## config.mk

```make
export PLATFORM = ihp-sg13g2
export DESIGN_NAME = mux4_rr_arbiter_flat
export DESIGN_NICKNAME = d
export VERILOG_FILES = /design/src/rtl/mux4_rr_arbiter_pkg.sv /design/src/rtl/mux4_rr_arbiter_if.sv /design/src/rtl/mux4_rr_arbiter_rr_pick4.sv /design/src/rtl/mux4_rr_arbiter.sv /design/src/flat_wrapper.sv
export SDC_FILE = /design/constraint.sdc
export NUM_CORES = 1
export LEC_CHECK = 0
export ABC_AREA = 1
export BUFFER_PORTS_ARGS = -buffer_cell sg13g2_buf_2
export CAP_MARGIN = 5
export CORE_AREA = 20 20 84 87
export DETAILED_ROUTE_END_ITERATION = 10
export DIE_AREA = 0 0 104 107
export HOLD_SLACK_MARGIN = 0.05
export PLACE_DENSITY = 0.81
export SETUP_SLACK_MARGIN = 0.1
export SYNTH_ARGS = -nofsm -noshare
export SYNTH_HDL_FRONTEND = slang
export SYNTH_SLANG_ARGS = --single-unit
```

## constraint.sdc

```tcl
create_clock -name clk -period 2.9 [get_ports clk]
set_input_delay 0 -clock clk [delete_from_list [all_inputs] [get_ports clk]]
set_output_delay 0 -clock clk [all_outputs]
set_load 0.1 [all_outputs]
```

## src/rtl/mux4_rr_arbiter_pkg.sv

```systemverilog
// Shared constants, FSM state type and helpers for the 4-way round-robin mux arbiter.
package mux_arb_pkg;

  localparam int N_REQ = 4;
  localparam int SEL_W = 2;

  typedef enum logic {
    IDLE = 1'b0,
    BUSY = 1'b1
  } arb_state_t;

  function automatic logic [N_REQ-1:0] onehot(input logic [SEL_W-1:0] idx);
    logic [N_REQ-1:0] oh;
    oh      = '0;
    oh[idx] = 1'b1;
    return oh;
  endfunction

endpackage

```

## src/rtl/mux4_rr_arbiter_if.sv

```systemverilog
// Requester/consumer bundle of the arbiter: request lanes in, muxed stream out.
interface mux4_rr_arbiter_if
  import mux_arb_pkg::*;
#(
  parameter int DATA_W = 8
);

  logic [N_REQ-1:0]        req;
  logic [N_REQ*DATA_W-1:0] in_data;
  logic [N_REQ-1:0]        gnt;
  logic [SEL_W-1:0]        sel;
  logic                    out_valid;
  logic [DATA_W-1:0]       out_data;
  logic                    out_ready;
  logic [N_REQ-1:0]        beat_ack;

  modport master (
    output req, in_data, out_ready,
    input  gnt, sel, out_valid, out_data, beat_ack
  );

  modport slave (
    input  req, in_data, out_ready,
    output gnt, sel, out_valid, out_data, beat_ack
  );

endinterface

```

## src/rtl/mux4_rr_arbiter_rr_pick4.sv

```systemverilog
// Combinational round-robin picker: first set request scanning last+1, last+2, ... mod 4.
module rr_pick4
  import mux_arb_pkg::*;
(
  input  logic [N_REQ-1:0] req,
  input  logic [SEL_W-1:0] last,
  output logic             any,
  output logic [SEL_W-1:0] idx
);

  logic             found;
  logic [SEL_W-1:0] cand;

  always_comb begin
    // NOTE: every variable written here gets a default first, so no latch is inferred.
    any   = |req;
    idx   = last;
    found = 1'b0;
    cand  = '0;
    // k = N_REQ wraps back to last itself, so the previous winner is scanned last.
    for (int k = 1; k <= N_REQ; k++) begin
      cand = last + SEL_W'(k);
      if (!found && req[cand]) begin
        idx   = cand;
        found = 1'b1;
      end
    end
  end

endmodule

```

## src/rtl/mux4_rr_arbiter.sv

```systemverilog
// Round-robin arbiter sharing a 4:1 data mux; grants are held per burst and capped
// at MAX_HOLD accepted beats so every requester gets its turn.
module mux4_rr_arbiter
  import mux_arb_pkg::*;
#(
  parameter int DATA_W   = 8,
  parameter int MAX_HOLD = 8
) (
  input  logic                   clk,
  input  logic                   rst_n,
  mux4_rr_arbiter_if.slave       bus
);

  localparam int CNT_W = $clog2(MAX_HOLD + 1);

  arb_state_t       state_q, state_d;
  logic [N_REQ-1:0] gnt_q, gnt_d;
  logic [SEL_W-1:0] sel_q, sel_d;
  logic [SEL_W-1:0] last_q, last_d;
  logic [CNT_W-1:0] beat_cnt_q, beat_cnt_d;

  logic             pick_any;
  logic [SEL_W-1:0] pick_idx;
  logic             accept;

  rr_pick4 u_pick (
    .req  (bus.req),
    .last (last_q),
    .any  (pick_any),
    .idx  (pick_idx)
  );

  assign bus.gnt       = gnt_q;
  assign bus.sel       = sel_q;
  assign bus.out_data  = bus.in_data[int'(sel_q)*DATA_W +: DATA_W];
  assign bus.out_valid = (state_q == BUSY) && bus.req[sel_q];
  assign accept        = bus.out_valid && bus.out_ready;
  assign bus.beat_ack  = accept ? onehot(sel_q) : '0;

  always_comb begin
    state_d    = state_q;
    gnt_d      = gnt_q;
    sel_d      = sel_q;
    last_d     = last_q;
    beat_cnt_d = beat_cnt_q;
    unique case (state_q)
      IDLE: begin
        if (pick_any) begin
          state_d    = BUSY;
          gnt_d      = onehot(pick_idx);
          sel_d      = pick_idx;
          last_d     = pick_idx;
          beat_cnt_d = '0;
        end
      end
      BUSY: begin
        // sel is left untouched on release; it is only meaningful while gnt != 0.
        if (!bus.req[sel_q]) begin
          state_d = IDLE;
          gnt_d   = '0;
        end else if (accept) begin
          if (beat_cnt_q == CNT_W'(MAX_HOLD - 1)) begin
            state_d = IDLE;
            gnt_d   = '0;
          end else begin
            beat_cnt_d = beat_cnt_q + CNT_W'(1);
          end
        end
      end
      default: state_d = IDLE;
    endcase
  end

  // NOTE: state registers use non-blocking assignments; the comb block above uses blocking.
  always_ff @(posedge clk or negedge rst_n) begin
    if (!rst_n) begin
      state_q    <= IDLE;
      gnt_q      <= '0;
      sel_q      <= '0;
      last_q     <= SEL_W'(N_REQ - 1);
      beat_cnt_q <= '0;
    end else begin
      state_q    <= state_d;
      gnt_q      <= gnt_d;
      sel_q      <= sel_d;
      last_q     <= last_d;
      beat_cnt_q <= beat_cnt_d;
    end
  end

endmodule

```

## src/flat_wrapper.sv

```systemverilog
// flat-port wrapper written by rule: the top's interface ports become plain ports
module mux4_rr_arbiter_flat import mux_arb_pkg::*;
#(
  parameter int DATA_W   = 8,
  parameter int MAX_HOLD = 8
)
  (clk, rst_n, bus_req, bus_in_data, bus_out_ready, bus_gnt, bus_sel, bus_out_valid, bus_out_data, bus_beat_ack);
  mux4_rr_arbiter_if #(.DATA_W(DATA_W)) bus_i ();
  input  logic clk;
  input  logic rst_n;
  input wire logic [$bits(bus_i.req)-1:0] bus_req;
  input wire logic [$bits(bus_i.in_data)-1:0] bus_in_data;
  input wire logic [$bits(bus_i.out_ready)-1:0] bus_out_ready;
  output wire logic [$bits(bus_i.gnt)-1:0] bus_gnt;
  output wire logic [$bits(bus_i.sel)-1:0] bus_sel;
  output wire logic [$bits(bus_i.out_valid)-1:0] bus_out_valid;
  output wire logic [$bits(bus_i.out_data)-1:0] bus_out_data;
  output wire logic [$bits(bus_i.beat_ack)-1:0] bus_beat_ack;
  assign bus_i.req = bus_req;
  assign bus_i.in_data = bus_in_data;
  assign bus_i.out_ready = bus_out_ready;
  assign bus_gnt = bus_i.gnt;
  assign bus_sel = bus_i.sel;
  assign bus_out_valid = bus_i.out_valid;
  assign bus_out_data = bus_i.out_data;
  assign bus_beat_ack = bus_i.beat_ack;
  mux4_rr_arbiter #(.DATA_W(DATA_W), .MAX_HOLD(MAX_HOLD)) u_core (.clk(clk), .rst_n(rst_n), .bus(bus_i));
endmodule
```

Word-level counts from Yosys, hierarchy flattened:

Index checks and enable logic that the tools add are counted.
Widths: inputs -> output; s select.

* register bits: 13
* input bits: 39
* output and inout port bits: 19
* logic and storage cells: 77

* add/sub/neg operators: 4
* magnitude comparators: 8
* equal/unequal tests: 7
* shift operators: 1
* muxes and demuxes: 37
* bitwise logic cells: 1
* reductions and logical operators: 14

Operators with widths (count)
* $mux 4: 9
* $shiftx 32x6->8: 1
* $lt 2x3->1 const B: 6
* $pmux 4 s2: 2
* $mux 1: 14
* $bmux 1 s2: 5
* $mux 2: 4
* $logic_and 1x1->1: 7
* $ne 2x2->1 const B: 3
* $ne 3x3->1 const B: 2
* $add 2x2->2 const B: 2
* $add 4x1->4 const B: 1
* $demux 1 s2: 2
* $eq 4x3->1 const B: 1
* $ge 2x1->1 const B: 2
* $reduce_and 4->1: 1
* $reduce_or 4->1: 1
* $logic_not 1->1: 3
* $reduce_and 3->1: 1
* $add 2x1->2 const B: 1
* $ne 2x1->1 const B: 1
* $pmux 1 s2: 1
* $reduce_and 2->1: 1
* $not 1->1: 1

Logic depth before layout (Yosys ltp):

Gate-level depths: netlist of run 1.

* word-level depth: 19
* depth in mapped cells: 12
* mapped depth without buffers: 12

Hierarchy:

A second synthesis of run 1 with hierarchy kept.

* cell total of the unflattened synthesis: 165
* area total of the unflattened synthesis: 1953.6 um^2

By module, submodules not included
* mux4_rr_arbiter: times used 1, cells an instance 120, area an instance 1529.0 um^2, seq. area each 636.9 um^2
* rr_pick4: times used 1, cells an instance 45, area an instance 424.6 um^2, seq. area each 0.0 um^2

Worst setup path after synthesis of run 1:

OpenSTA, ideal clock, no wires.

* path type: register -> output
* start point: register u_core.sel_q[0] (netlist: u_core.bus.sel[0])
* end point: output bus_beat_ack[0]
* arrival time: 2.069 ns
* data required time: 2.900 ns
* setup slack: 0.831 ns
* cell stages (with the launch flop): 7
* path buffers: 0
* cells stage by stage: dfrbpq_1 nand2_1 inv_2 a22oi_1 a21oi_2 nand2_1 nor2b_1

* longest elaborated chain between the ends: 5
* elaborated cells between the ends (all ways): 10
* those cells by class: order compare (2); mux (5); reduce/logical (3)

RTL lines
* from (decl): RTL line mux4_rr_arbiter.sv:18 `logic [SEL_W-1:0] sel_q, sel_d;`
* from (signal assigned): RTL line mux4_rr_arbiter.sv:85 `sel_q <= sel_d;`
* $bmux 1 s2: RTL line mux4_rr_arbiter.sv:36 `assign bus.out_valid = (state_q == BUSY) && bus.req[sel_q];`
* $mux 1 (implied by the code): RTL line mux4_rr_arbiter.sv:36
* $logic_and 1x1->1: RTL line mux4_rr_arbiter.sv:36
* via bus_out_valid: RTL line flat_wrapper.sv:16 `output wire logic [$bits(bus_i.out_valid)-1:0] bus_out_valid;`
* $logic_and 1x1->1: RTL line mux4_rr_arbiter.sv:37 `assign accept = bus.out_valid && bus.out_ready;`
* $mux 4: RTL line mux4_rr_arbiter.sv:38 `assign bus.beat_ack = accept ? onehot(sel_q) : '0;`
* to (decl): RTL line flat_wrapper.sv:18 `output wire logic [$bits(bus_i.beat_ack)-1:0] bus_beat_ack;`

The timed path passes the listed nets, and every way through them passes these cells. The select of a mux whose other input is x is not followed.

Final worst setup path of run 1:

* start point: register u_core.last_q[0]
* end point: register u_core.gnt_q[2] (netlist: u_core.bus.gnt[2])

* longest elaborated chain between the ends: 19
* elaborated cells between the ends (all ways): 31
* those cells by class: add/sub (3); order compare (2); mux (19); reduce/logical (7)

RTL lines
* from (decl): RTL line mux4_rr_arbiter.sv:19 `logic [SEL_W-1:0] last_q, last_d;`
* from (signal assigned): RTL line mux4_rr_arbiter.sv:80 `last_q <= SEL_W'(N_REQ - 1);`
* from (signal assigned): RTL line mux4_rr_arbiter.sv:86 `last_q <= last_d;`
* $add 2x1->2: RTL line mux4_rr_arbiter_rr_pick4.sv:22 `cand = last + SEL_W'(k);`
* $bmux 1 s2: RTL line mux4_rr_arbiter_rr_pick4.sv:23 `if (!found && req[cand]) begin`
* $mux 1 (implied by the code): RTL line mux4_rr_arbiter_rr_pick4.sv:23
* $mux 1: RTL line mux4_rr_arbiter_rr_pick4.sv:23
* $logic_not 1->1: RTL line mux4_rr_arbiter_rr_pick4.sv:23
* $logic_and 1x1->1: RTL line mux4_rr_arbiter_rr_pick4.sv:23
* $mux 1: RTL line mux4_rr_arbiter_rr_pick4.sv:23
* $logic_not 1->1: RTL line mux4_rr_arbiter_rr_pick4.sv:23
* [... 3 more ...]
* $logic_and 1x1->1: RTL line mux4_rr_arbiter_rr_pick4.sv:23
* $mux 2 *: RTL line mux4_rr_arbiter_rr_pick4.sv:23
* $lt 2x3->1 (implied by the code) / $ge 2x1->1 (equally long branches): RTL line mux4_rr_arbiter_pkg.sv:15 `oh[idx] = 1'b1;`
* $logic_and 1x1->1 (implied by the code): RTL line mux4_rr_arbiter_pkg.sv:15
* $mux 1 (implied by the code): RTL line mux4_rr_arbiter_pkg.sv:15
* $demux 1 s2 *: RTL line mux4_rr_arbiter_pkg.sv:15
* $mux 4 *: RTL line mux4_rr_arbiter.sv:48 `if (pick_any) begin`
* $pmux 4 s2 *: RTL line mux4_rr_arbiter.sv:46 `unique case (state_q)`
* to (signal assigned): RTL line mux4_rr_arbiter.sv:84 `gnt_q <= gnt_d;`
* to (decl): RTL line mux4_rr_arbiter.sv:17 `logic [N_REQ-1:0] gnt_q, gnt_d;`

Every way passes the cells marked *; elsewhere a longest branch is shown, timed or not. The select of a mux whose other input is x is not followed.
A chain may end at the register's enable or synchronous reset.

==> flow_summary.yaml, run 1 <==
run_status:
  status: "complete, no violations"
placed_design:
  gp_congestion: 0.6121
  dp.cells: 231
  hpwl_um: 4200
  placed_area_um2: 2460
  port_buffers: 57
  pre_cts_slack_ns: 1.653
global_route:
  grt_usage_pct: 6.141
  grt_pass1_wl_um: 7552
  gr-total-overflow: 0
  first_global_vias: 1247
  grt_max_degree: 9
  antenna_found_initial: 0
drt:
  first_pass_iters: 4
  routed_wl_um: 4867
  num_vias: 1245
  route.detailed.drc: 0
  routedWlPerCell_um: 20.62
  viasPerCell: 5.275
  route.antenna.remaining_nets: 0
  drtIter0Drc: 43
cts:
  cts_resized: 0
  cts_max_path_buffers: 2
  postCtsHoldBufs: 1
  clkSinkCount: 13
  clk_latency_ns: 0.17
  clkTransAtPathRegs_ns: 0.07
  numCtsBuffers: 3
  htreeDepth: 1
  root_buffer: "buf_2"
  postCtsSetupRepairBufs: 0
  cts_tree: "done"
pwr:
  clkPwrFrac_pct: 4.0
  p_comb_share_pct: 69.1
  p_switching_uw: 811.3
  internal_power_uw: 600.3
  leakage_nw: 113.6
  switching_share_pct: 57.47
  power_density_nw_per_um2: 562.6
  p_seq_share_pct: 26.9
  ir_drop_uv: 11910
die:
  core_area_um2: 4102
  taps: 0
  chipHeight_um: 107
  start_util_pct: 47.06
  io_pins: 58
  die-area_um2: 11130
  die_x_um: 104
  placementRows: 17
timing:
  setup_viol: 0
  hold_viol_final: 0
  setup_slack_ns: 1.605
  fin_crit_sh_pct: 44.64
  worst_pin_slew_ns: 0.2514
  fin_crit_ns: 1.295
  fmaxAchievable_mhz: 772.4
  slew_headroom_pct: 89.97
  skew_ns: 0.0003691
  drv_fanout: 0
  rsz0062_at_grt: "false"
  drv_slew: 0
  tns_ns: 0
finish:
  drive_gt1_share_pct: 28.81
  antenna_cells: 0
  final_area_um2: 2509
  nFillCells: 230
  layout_commonest_cell: "nand2_1"
  syn2layout_area_growth_pct: 29.98
  final_cells: 236
  nNetsFinal: 276
  final_cell_mix: "69 x nand2_1, 60 x buf_2, 18 x nor2_1"
worst_setup_path:
  setup.worst_path.start_class: "register"
  end_kind: "register"
  path_cells: "buf_1 -> nor2_1 -> nor2_1 -> nand2_1 -> a21oi_1 -> xnor2_1 -> nor2_1 -> nand2_1 -> nand2_1"
  critPathMaxFanout: 8
  arrival_ns: 1.35
  slowest_delay_ns: 0.28
  cp_data_required_time_ns: 2.96
  cp_slowest_cell: "dfrbpq_1"
  path_class: "register to register"
logic_synthesis:
  synth_area_per_cell_um2: 11.36
  synth_seq_area_share_pct: 33.00
  ys_warn_count: 1
  netlist_area_um2: 1931
  ys_seq_elements: 13
  synth.distinct_cells: 22
  synthCells: 170
  syn_nets: 209
worst_hold_path:
  hp-class: "input pin to register"
job:
  cap_viol_max_count: 0
[path summary, 6_finish.rpt]
kind,start,end,slack (ns),cells past startpoint
worst max register to register,u_core.last_q[0],u_core.bus.gnt[2],1.61,9
min in group asynchronous,rst_n,u_core.beat_cnt_q[2],0.35,2
worst min register to register,u_core.beat_cnt_q[3],u_core.beat_cnt_q[3],0.28,2
worst max-delay path,u_core.last_q[0],u_core.bus.gnt[2],1.61,9
max in group asynchronous,rst_n,u_core.last_q[0],2.09,4
worst min-delay path,bus_out_ready,u_core.state_q,0.08,4
[through the flow]
step	hold WS (ns)	util [%]	power, mW
finish	0.07955	61.17	1.412
global route	0.09013	61.17	1.506
detailed placement	0.1648	59.97	1.357
floorplan	0.09701	-	1.164
global placement	0.1637	59.97	1.350
CTS	0.07077	61.17	1.413
[per-layer routing]
metal / vias to the layer above / wire length, µm / global-route usage [%]
Metal1: 692 / - / -
Metal2: 536 / 2182 / 14.04
Metal3: 17 / 2636 / 10.94
Metal4: 0 / 48 / 0
Metal5: - / 0 / 0
[power groups by stage]
stage	Clock, mW	Combinational [mW]	Sequential [mW]
6_report	0.0567	0.976	0.379
5_1_grt	0.0643	1.05	0.387
4_1_cts	0.0584	0.975	0.379
3_5_place_dp	0	0.972	0.384
3_3_place_gp	0	0.968	0.383
2_1_floorplan	0	0.709	0.455
[logic make-up after synthesis]
family / Yosys count / share of synthesized area [%]
AO/OA/AOI/OAI: 20 / 11.07
XOR/XNOR: 4 / 3.008
buffers and inverters: 18 / 6.204
flip-flops: 13 / 33.00
AND/OR/NAND/NOR: 115 / 46.72
[critical path: cells and delay by family (launching register included)]
kind            cells  cell delay (ns)
xor+xnor            1             0.11
flops               1             0.28
buf+inv             1             0.19
simple gates        6             0.46
compound gates      1             0.13
[registers in the layout (all words and copies together), names as in the netlist]
signal	count
u_core.beat_cnt_q	4
u_core.last_q	2
u_core.bus.gnt	4
u_core.bus.sel	2
u_core.state_q	1
[layout make-up]
cell class              count  area, µm²  area share (%)
multi-input cells         139       1174           46.78
clock buffers               3      27.22           1.085
repair buffers             63      569.7           22.70
inverters                  17      96.16           3.832
flip-flops and latches     13      636.9           25.38
clock inverters             1      5.443          0.2169
[synth_stat cells]
cell / n / share of area, %
nor2b_1: 3 / 1.4
inv_1: 15 / 4.2
xnor2_1: 3 / 2.3
o21ai_1: 2 / 0.94
nand2_2: 1 / 0.56
and2_1: 1 / 0.47
nand3_1: 14 / 6.6
xor2_1: 1 / 0.75
a21oi_1: 4 / 1.9
buf_8: 1 / 1.2
nor2b_2: 1 / 0.66
nor2_2: 2 / 1.1
nand3b_1: 1 / 0.66
nor4_1: 1 / 0.56
a21oi_2: 2 / 1.5
a22oi_1: 12 / 6.7
nor3_1: 3 / 1.4
nand2_1: 69 / 26
dfrbpq_1: 13 / 33
inv_2: 2 / 0.75
nand4_1: 1 / 0.56
nor2_1: 18 / 6.8
(Power assumes the default switching activity.)
==> run 2, diff against run 1 <==
Settings changed: CORE_AREA 20 20 84 87 to 20 20 85 88, DIE_AREA 0 0 104 107 to 0 0 105 108, PLACE_DENSITY 0.81 to 0.78.
Clock period 2.9 ns to 1.2 ns, I/O delays scaled along.
==> run 2 against run 1 <==
Via count is 10% higher. Clock power grew to 2.6 times the previous value. Cell area rose by 15%. Register-to-register slack got worse by 1.6 ns. Core utilization is 8.2 points higher. Largest cell class unchanged. Largest power group unchanged.
==> flow_summary.yaml, run 2 (synthesized netlist as in run 1, its figures left out) <==
run_status:
  status: "complete, no violations"
drt:
  viasPerCell: 5.488
  first_pass_iters: 4
  num_vias: 1372
  routed_wl_um: 5633
  wl_metal4_um: 260
  routedWlPerCell_um: 22.53
  wl_metal2_um: 2619
  drtIter0Drc: 93
  route.detailed.drc: 0
  routed-wl-metal3_um: 2752
  route.antenna.remaining_nets: 0
job:
  cap_viol_max_count: 0
cts:
  numCtsBuffers: 3
  clkTransAtPathRegs_ns: 0.08
  clkSinkCount: 13
  htreeDepth: 1
  cts_tree: "done"
  root_buffer: "buf_2"
  clk_latency_ns: 0.18
  cts_max_path_buffers: 2
placed_design:
  pre_cts_slack_ns: 0.02072
  hpwl_um: 4328
  gp_congestion: 0.5595
  port_buffers: 57
timing:
  worst_pin_slew_ns: 0.2432
  slew_headroom_pct: 90.30
  skew_ns: 0.004910
  drv_slew: 0
  whs_ns: 0.1014
  drv_fanout: 0
  fmaxAchievable_mhz: 859.4
  rsz0062_at_grt: "true"
  tns_ns: 0
  fin_crit_sh_pct: 96.97
  setup_slack_ns: 0.03636
  hold_viol_final: 0
  fin_crit_ns: 1.164
  setup_viol: 0
die:
  placementRows: 17
  start_util_pct: 46.36
  die_x_um: 105
  taps: 0
  io_pins: 58
  die-area_um2: 11340
  chipHeight_um: 108
  core_area_um2: 4164
finish:
  nNetsFinal: 290
  final_util_pct: 69.32
  drive_gt1_share_pct: 44.40
  syn2layout_area_growth_pct: 49.53
  final_cell_mix: "55 x nand2_1, 54 x buf_2, 15 x nand2_2"
  layout_commonest_cell: "nand2_1"
  antenna_cells: 0
pwr:
  power_density_nw_per_um2: 1404
  ir_drop_uv: 22820
  leakage_nw: 102.1
worst_setup_path:
  setup.worst_path.start_class: "register"
  cp_data_required_time_ns: 1.27
  path_cells: "inv_2 -> nand2_1 -> nand2_2 -> nand2_1 -> nor2b_1 -> nand2_1 -> nand2_2 -> nand2_1 -> nor2_2 -> nand2_1 -> nand2_1"
  path_class: "register to register"
  critPathMaxFanout: 8
  end_kind: "register"
  cp_slowest_cell: "dfrbpq_2"
  slowest_delay_ns: 0.24
  cpMostUsedCell: "nand2_1"
  arrival_ns: 1.23
global_route:
  grt_max_degree: 9
  antenna_found_initial: 0
  gr-total-overflow: 0
  grt_usage_pct: 6.358
  grt_pass1_wl_um: 8006
  first_global_vias: 1261
worst_hold_path:
  hp-class: "input pin to register"
[run 2: worst paths after layout]
path | from | endpoint | slack (ns) | cells after the start
setup / recovery | u_core.last_q[0] | u_core.bus.gnt[1] | 0.04 | 11
hold / removal | bus_out_ready | u_core.state_q | 0.10 | 4
setup reg to reg | u_core.last_q[0] | u_core.bus.gnt[1] | 0.04 | 11
hold reg to reg | u_core.beat_cnt_q[3] | u_core.beat_cnt_q[3] | 0.28 | 2
max in group asynchronous | rst_n | u_core.bus.sel[1] | 0.50 | 3
min in group asynchronous | rst_n | u_core.state_q | 0.40 | 2
[run 2: layout make-up]
class	count	area [µm²]
multi-input combinational	139	1283
fill	210	1277
timing repair buffer	77	818.3
sequential	13	644.1
inverter	17	108.9
clock buffer	3	27.22
clock inverter	1	5.443
[run 2: where the power goes]
group	switching (mW)	internal, mW
clock	0.0949	0.0530
sequential	0.119	0.819
combinational	2.03	0.934
total	2.25	1.81
[run 2: per-layer routing]
layer / vias to the layer above / GRT usage (%) / share of wire (%)
Metal1: 722 / - / -
Metal2: 609 / 14.95 / 46
Metal3: 41 / 10.88 / 49
Metal4: 0 / 0 / 4.6
Metal5: - / 0 / 0
[run 2: metrics by stage]
stage | cell area (µm²) | power [mW] | instances
floorplan | 1974 | 2.870 | 170
global placement | 2571 | 3.373 | 232
detailed placement | 2571 | 3.407 | 232
CTS | 2671 | 3.642 | 240
global route | 2887 | 4.286 | 250
finish | 2887 | 4.054 | 250
[run 2: timing repair]
action,CTS,global route
endpoints found under the hold margin,5,0
gates resized for setup,8,32
setup buffers,3,10
pin swaps,3,15
setup endpoints to repair,11,24
hold buffers,1,0
[run 2: critical path: cells and delay by family, from the launching register on]
family | cells | cell delay [ns]
buffers and inverters | 1 | 0.09
and+or+nand+nor | 10 | 0.71
DFF | 1 | 0.24
==> run 3, diff against run 2 <==
Settings changed: PLACE_DENSITY 0.78 to 0.79, SYNTH_HIERARCHICAL set to 1.
==> run 3 against run 2 <==
The flow now finishes with violations (negative setup slack). Wire length is 3.5% higher. Critical path type unchanged. Synthesized cell count is 2.9% lower. Setup slack worse by 0.13 ns. Synthesized area is 1.2% higher. Core utilization is 4.7 points higher. Die area stayed put. Total power is 6.8% higher. Final cell count is 3.2% higher. Non-clock buffer count is 13 higher. Largest power group unchanged. Highest routed layer unchanged. First-iteration DRC count is 6.5% lower.
==> flow_summary.yaml, run 3 <==
run_status:
  status: "complete, but fails checks"
  violations: "negative setup slack"
logic_synthesis:
  synth_area_per_cell_um2: 11.84
  synth_commonest_cells: "40 x nand2_1, 19 x inv_1, 19 x nor2_1"
  yosysTopAreaCell: "dfrbpq_1"
  netlist_area_um2: 1954
  synthCells: 165
  synth_area_leaders: "dfrbpq_1 33%, nand2_1 15%, nand3_1 7.9%"
  synth_seq_area_share_pct: 32.60
  yosysMostFrequentCell: "nand2_1"
  ys_warn_count: 5
  synth_top_area_share_pct: 32.60
  synth_ff_type: "dfrbpq_1"
  syn_nets: 204
  ys_seq_elements: 13
  synth.distinct_cells: 22
global_route:
  grt_max_degree: 9
  antenna_found_initial: 0
  gr-total-overflow: 0
  first_global_vias: 1319
  grt_usage_pct: 6.724
  grt_pass1_wl_um: 8474
pwr:
  p_switching_mw: 2.242
  clkPwrFrac_pct: 3.3
  ir_drop_uv: 25720
  power_density_nw_per_um2: 1404
  internal_power_mw: 2.089
  p_comb_share_pct: 75.0
  p_seq_share_pct: 21.7
  power.total_mw: 4.331
  switching_share_pct: 51.77
  leakage_nw: 90.19
die:
  placementRows: 17
  die_x_um: 105
  taps: 0
  io_pins: 58
  die-area_um2: 11340
  start_util_pct: 46.93
  core_area_um2: 4164
  chipHeight_um: 108
worst_setup_path:
  setup.worst_path.start_class: "register"
  r2r-start: "u_core/last_q[0]"
  reg2reg_depth: 14
  end_kind: "register"
  reg2reg_to: "u_core/last_q[1]"
  path_class: "register to register"
  rrSetupSlack_ns: -0.1
  cp_data_required_time_ns: 1.25
  critPathMaxFanout: 8
  arrival_ns: 1.35
timing:
  fin_crit_ns: 1.295
  fin_crit_sh_pct: 107.9
  drv_fanout: 0
  slew_headroom_pct: 90.24
  rsz0062_at_grt: "true"
  drv_slew: 0
  hold_viol_final: 0
  tns_ns: -0.5399
  fmaxAchievable_mhz: 772.1
  setup_viol: 8
  skew_ns: 0.005854
  worst_pin_slew_ns: 0.2447
  setup_slack_ns: -0.09515
  whs_ns: 0.1148
worst_hold_path:
  hp-class: "input pin to register"
  hold_path.startpoint: "bus_req[3]"
  holdPathStages: 4
  hold_end: "u_core/bus.sel[1]"
cts:
  root_buffer: "buf_2"
  numCtsBuffers: 3
  htreeDepth: 1
  cts_max_path_buffers: 2
  clkTransAtPathRegs_ns: 0.08
  clkSinkCount: 13
  cts_tree: "done"
  clk_latency_ns: 0.17
placed_design:
  dp.cells: 238
  port_buffers: 57
  gp_congestion: 0.4854
  hpwl_um: 4405
finish:
  nFillCells: 214
  antenna_cells: 0
  final_cells: 258
  final_cell_mix: "52 x buf_2, 28 x nand2_1, 23 x buf_1"
  ff_latch_area_um2: 642.3
  multi_input_area_um2: 1256
  drive_gt1_share_pct: 44.57
  nNetsFinal: 298
  syn2layout_area_growth_pct: 57.85
  layout_commonest_cell: "buf_2"
drt:
  num_vias: 1393
  viasPerCell: 5.399
  route.detailed.drc: 0
  routed_wl_um: 5831
  routedWlPerCell_um: 22.60
  drtIter0Drc: 87
  route.antenna.remaining_nets: 0
  first_pass_iters: 4
job:
  cap_viol_max_count: 0
run 3: how the worst max path moves through the flow:
stage                      endpoint         startpoint  cells after the start  slack [ns]
5_1_grt            u_core/last_q[1]   u_core/last_q[0]                     14       -0.20
4_1_cts           u_core/bus.gnt[0]   u_core/last_q[0]                     12       -0.07
3_3_place_gp      u_core/bus.gnt[2]   u_core/last_q[0]                     14       -0.09
2_1_floorplan  u_core/beat_cnt_q[1]  u_core/bus.sel[1]                      9       -0.36
3_5_place_dp      u_core/bus.gnt[2]   u_core/last_q[0]                     13       -0.12
6_report           u_core/last_q[1]   u_core/last_q[0]                     14        -0.1
run 3: per-layer routing:
layer   wire length (µm)  GRT usage (%)  part of all wire, %  up-vias
Metal5                 0              0                    0        -
Metal4               124              0                  2.1        0
Metal3              1927          8.549                   33       24
Metal2              3779          19.62                   65      632
Metal1                 -              -                    -      737
run 3: logic make-up (layout without fill, tap and decap cells):
| group | after synthesis | count (layout) | synth area share (%) |
|---|---|---|---|
| AND/OR/NAND/NOR | 109 | 109 | 46.53 |
| AO/OA/AOI/OAI | 19 | 19 | 10.47 |
| flip-flops | 13 | 13 | 32.60 |
| XOR/XNOR | 3 | 3 | 2.229 |
| buffers and inverters | 21 | 114 | 8.173 |
run 3: metrics by stage:
stage / cell area [µm²] / utilization [%] / setup slack (ns)
4_1_cts: 2912 / 69.93 / -0.06908
5_1_grt: 3084 / 74.07 / -0.2043
2_1_floorplan: 1990 / - / -0.3554
3_5_place_dp: 2705 / 64.97 / -0.1232
6_report: 3084 / 74.07 / -0.09515
3_3_place_gp: 2705 / 64.97 / -0.09475
run 3: final cells by class:
| cell class | count | share of cell area [%] |
|---|---|---|
| clock buffers | 3 | 0.8824 |
| clock inverters | 1 | 0.1765 |
| flip-flops and latches | 13 | 20.82 |
| repair buffers | 90 | 33.12 |
| multi-input cells | 131 | 40.71 |
| inverters | 20 | 4.294 |
run 3: power groups by stage:
stage | sequential [mW] | clock [mW] | combinational [mW]
after global placement | 0.932 | 0 | 2.64
after global routing | 0.951 | 0.157 | 3.46
after floorplan | 1.11 | 0 | 1.85
final | 0.939 | 0.143 | 3.25
after CTS | 0.926 | 0.144 | 2.92
after detailed placement | 0.936 | 0 | 2.66
run 3: worst max-delay path, stage by stage (launching register included):
cell and delay, ns:
dfrbpq_2 0.22, inv_4 0.04, buf_16 0.08, nand2_2 0.03
inv_2 0.03, nor2_2 0.06, nor2_2 0.04, nor2_2 0.09
buf_1 0.10, nand4_1 0.09, nor2b_2 0.12, buf_2 0.08
nor2_2 0.08, nand2_2 0.06, o21ai_1 0.04
run 3: repair_timing:
| action | 4_1_cts | 5_1_grt |
|---|---|---|
| gates resized for setup | 20 | 23 |
| setup endpoints to repair | 21 | 23 |
| setup buffers | 9 | 6 |
| endpoints found under the hold margin | 1 | 0 |
| hold buffers | 1 | 0 |
| pin swaps | 9 | 10 |
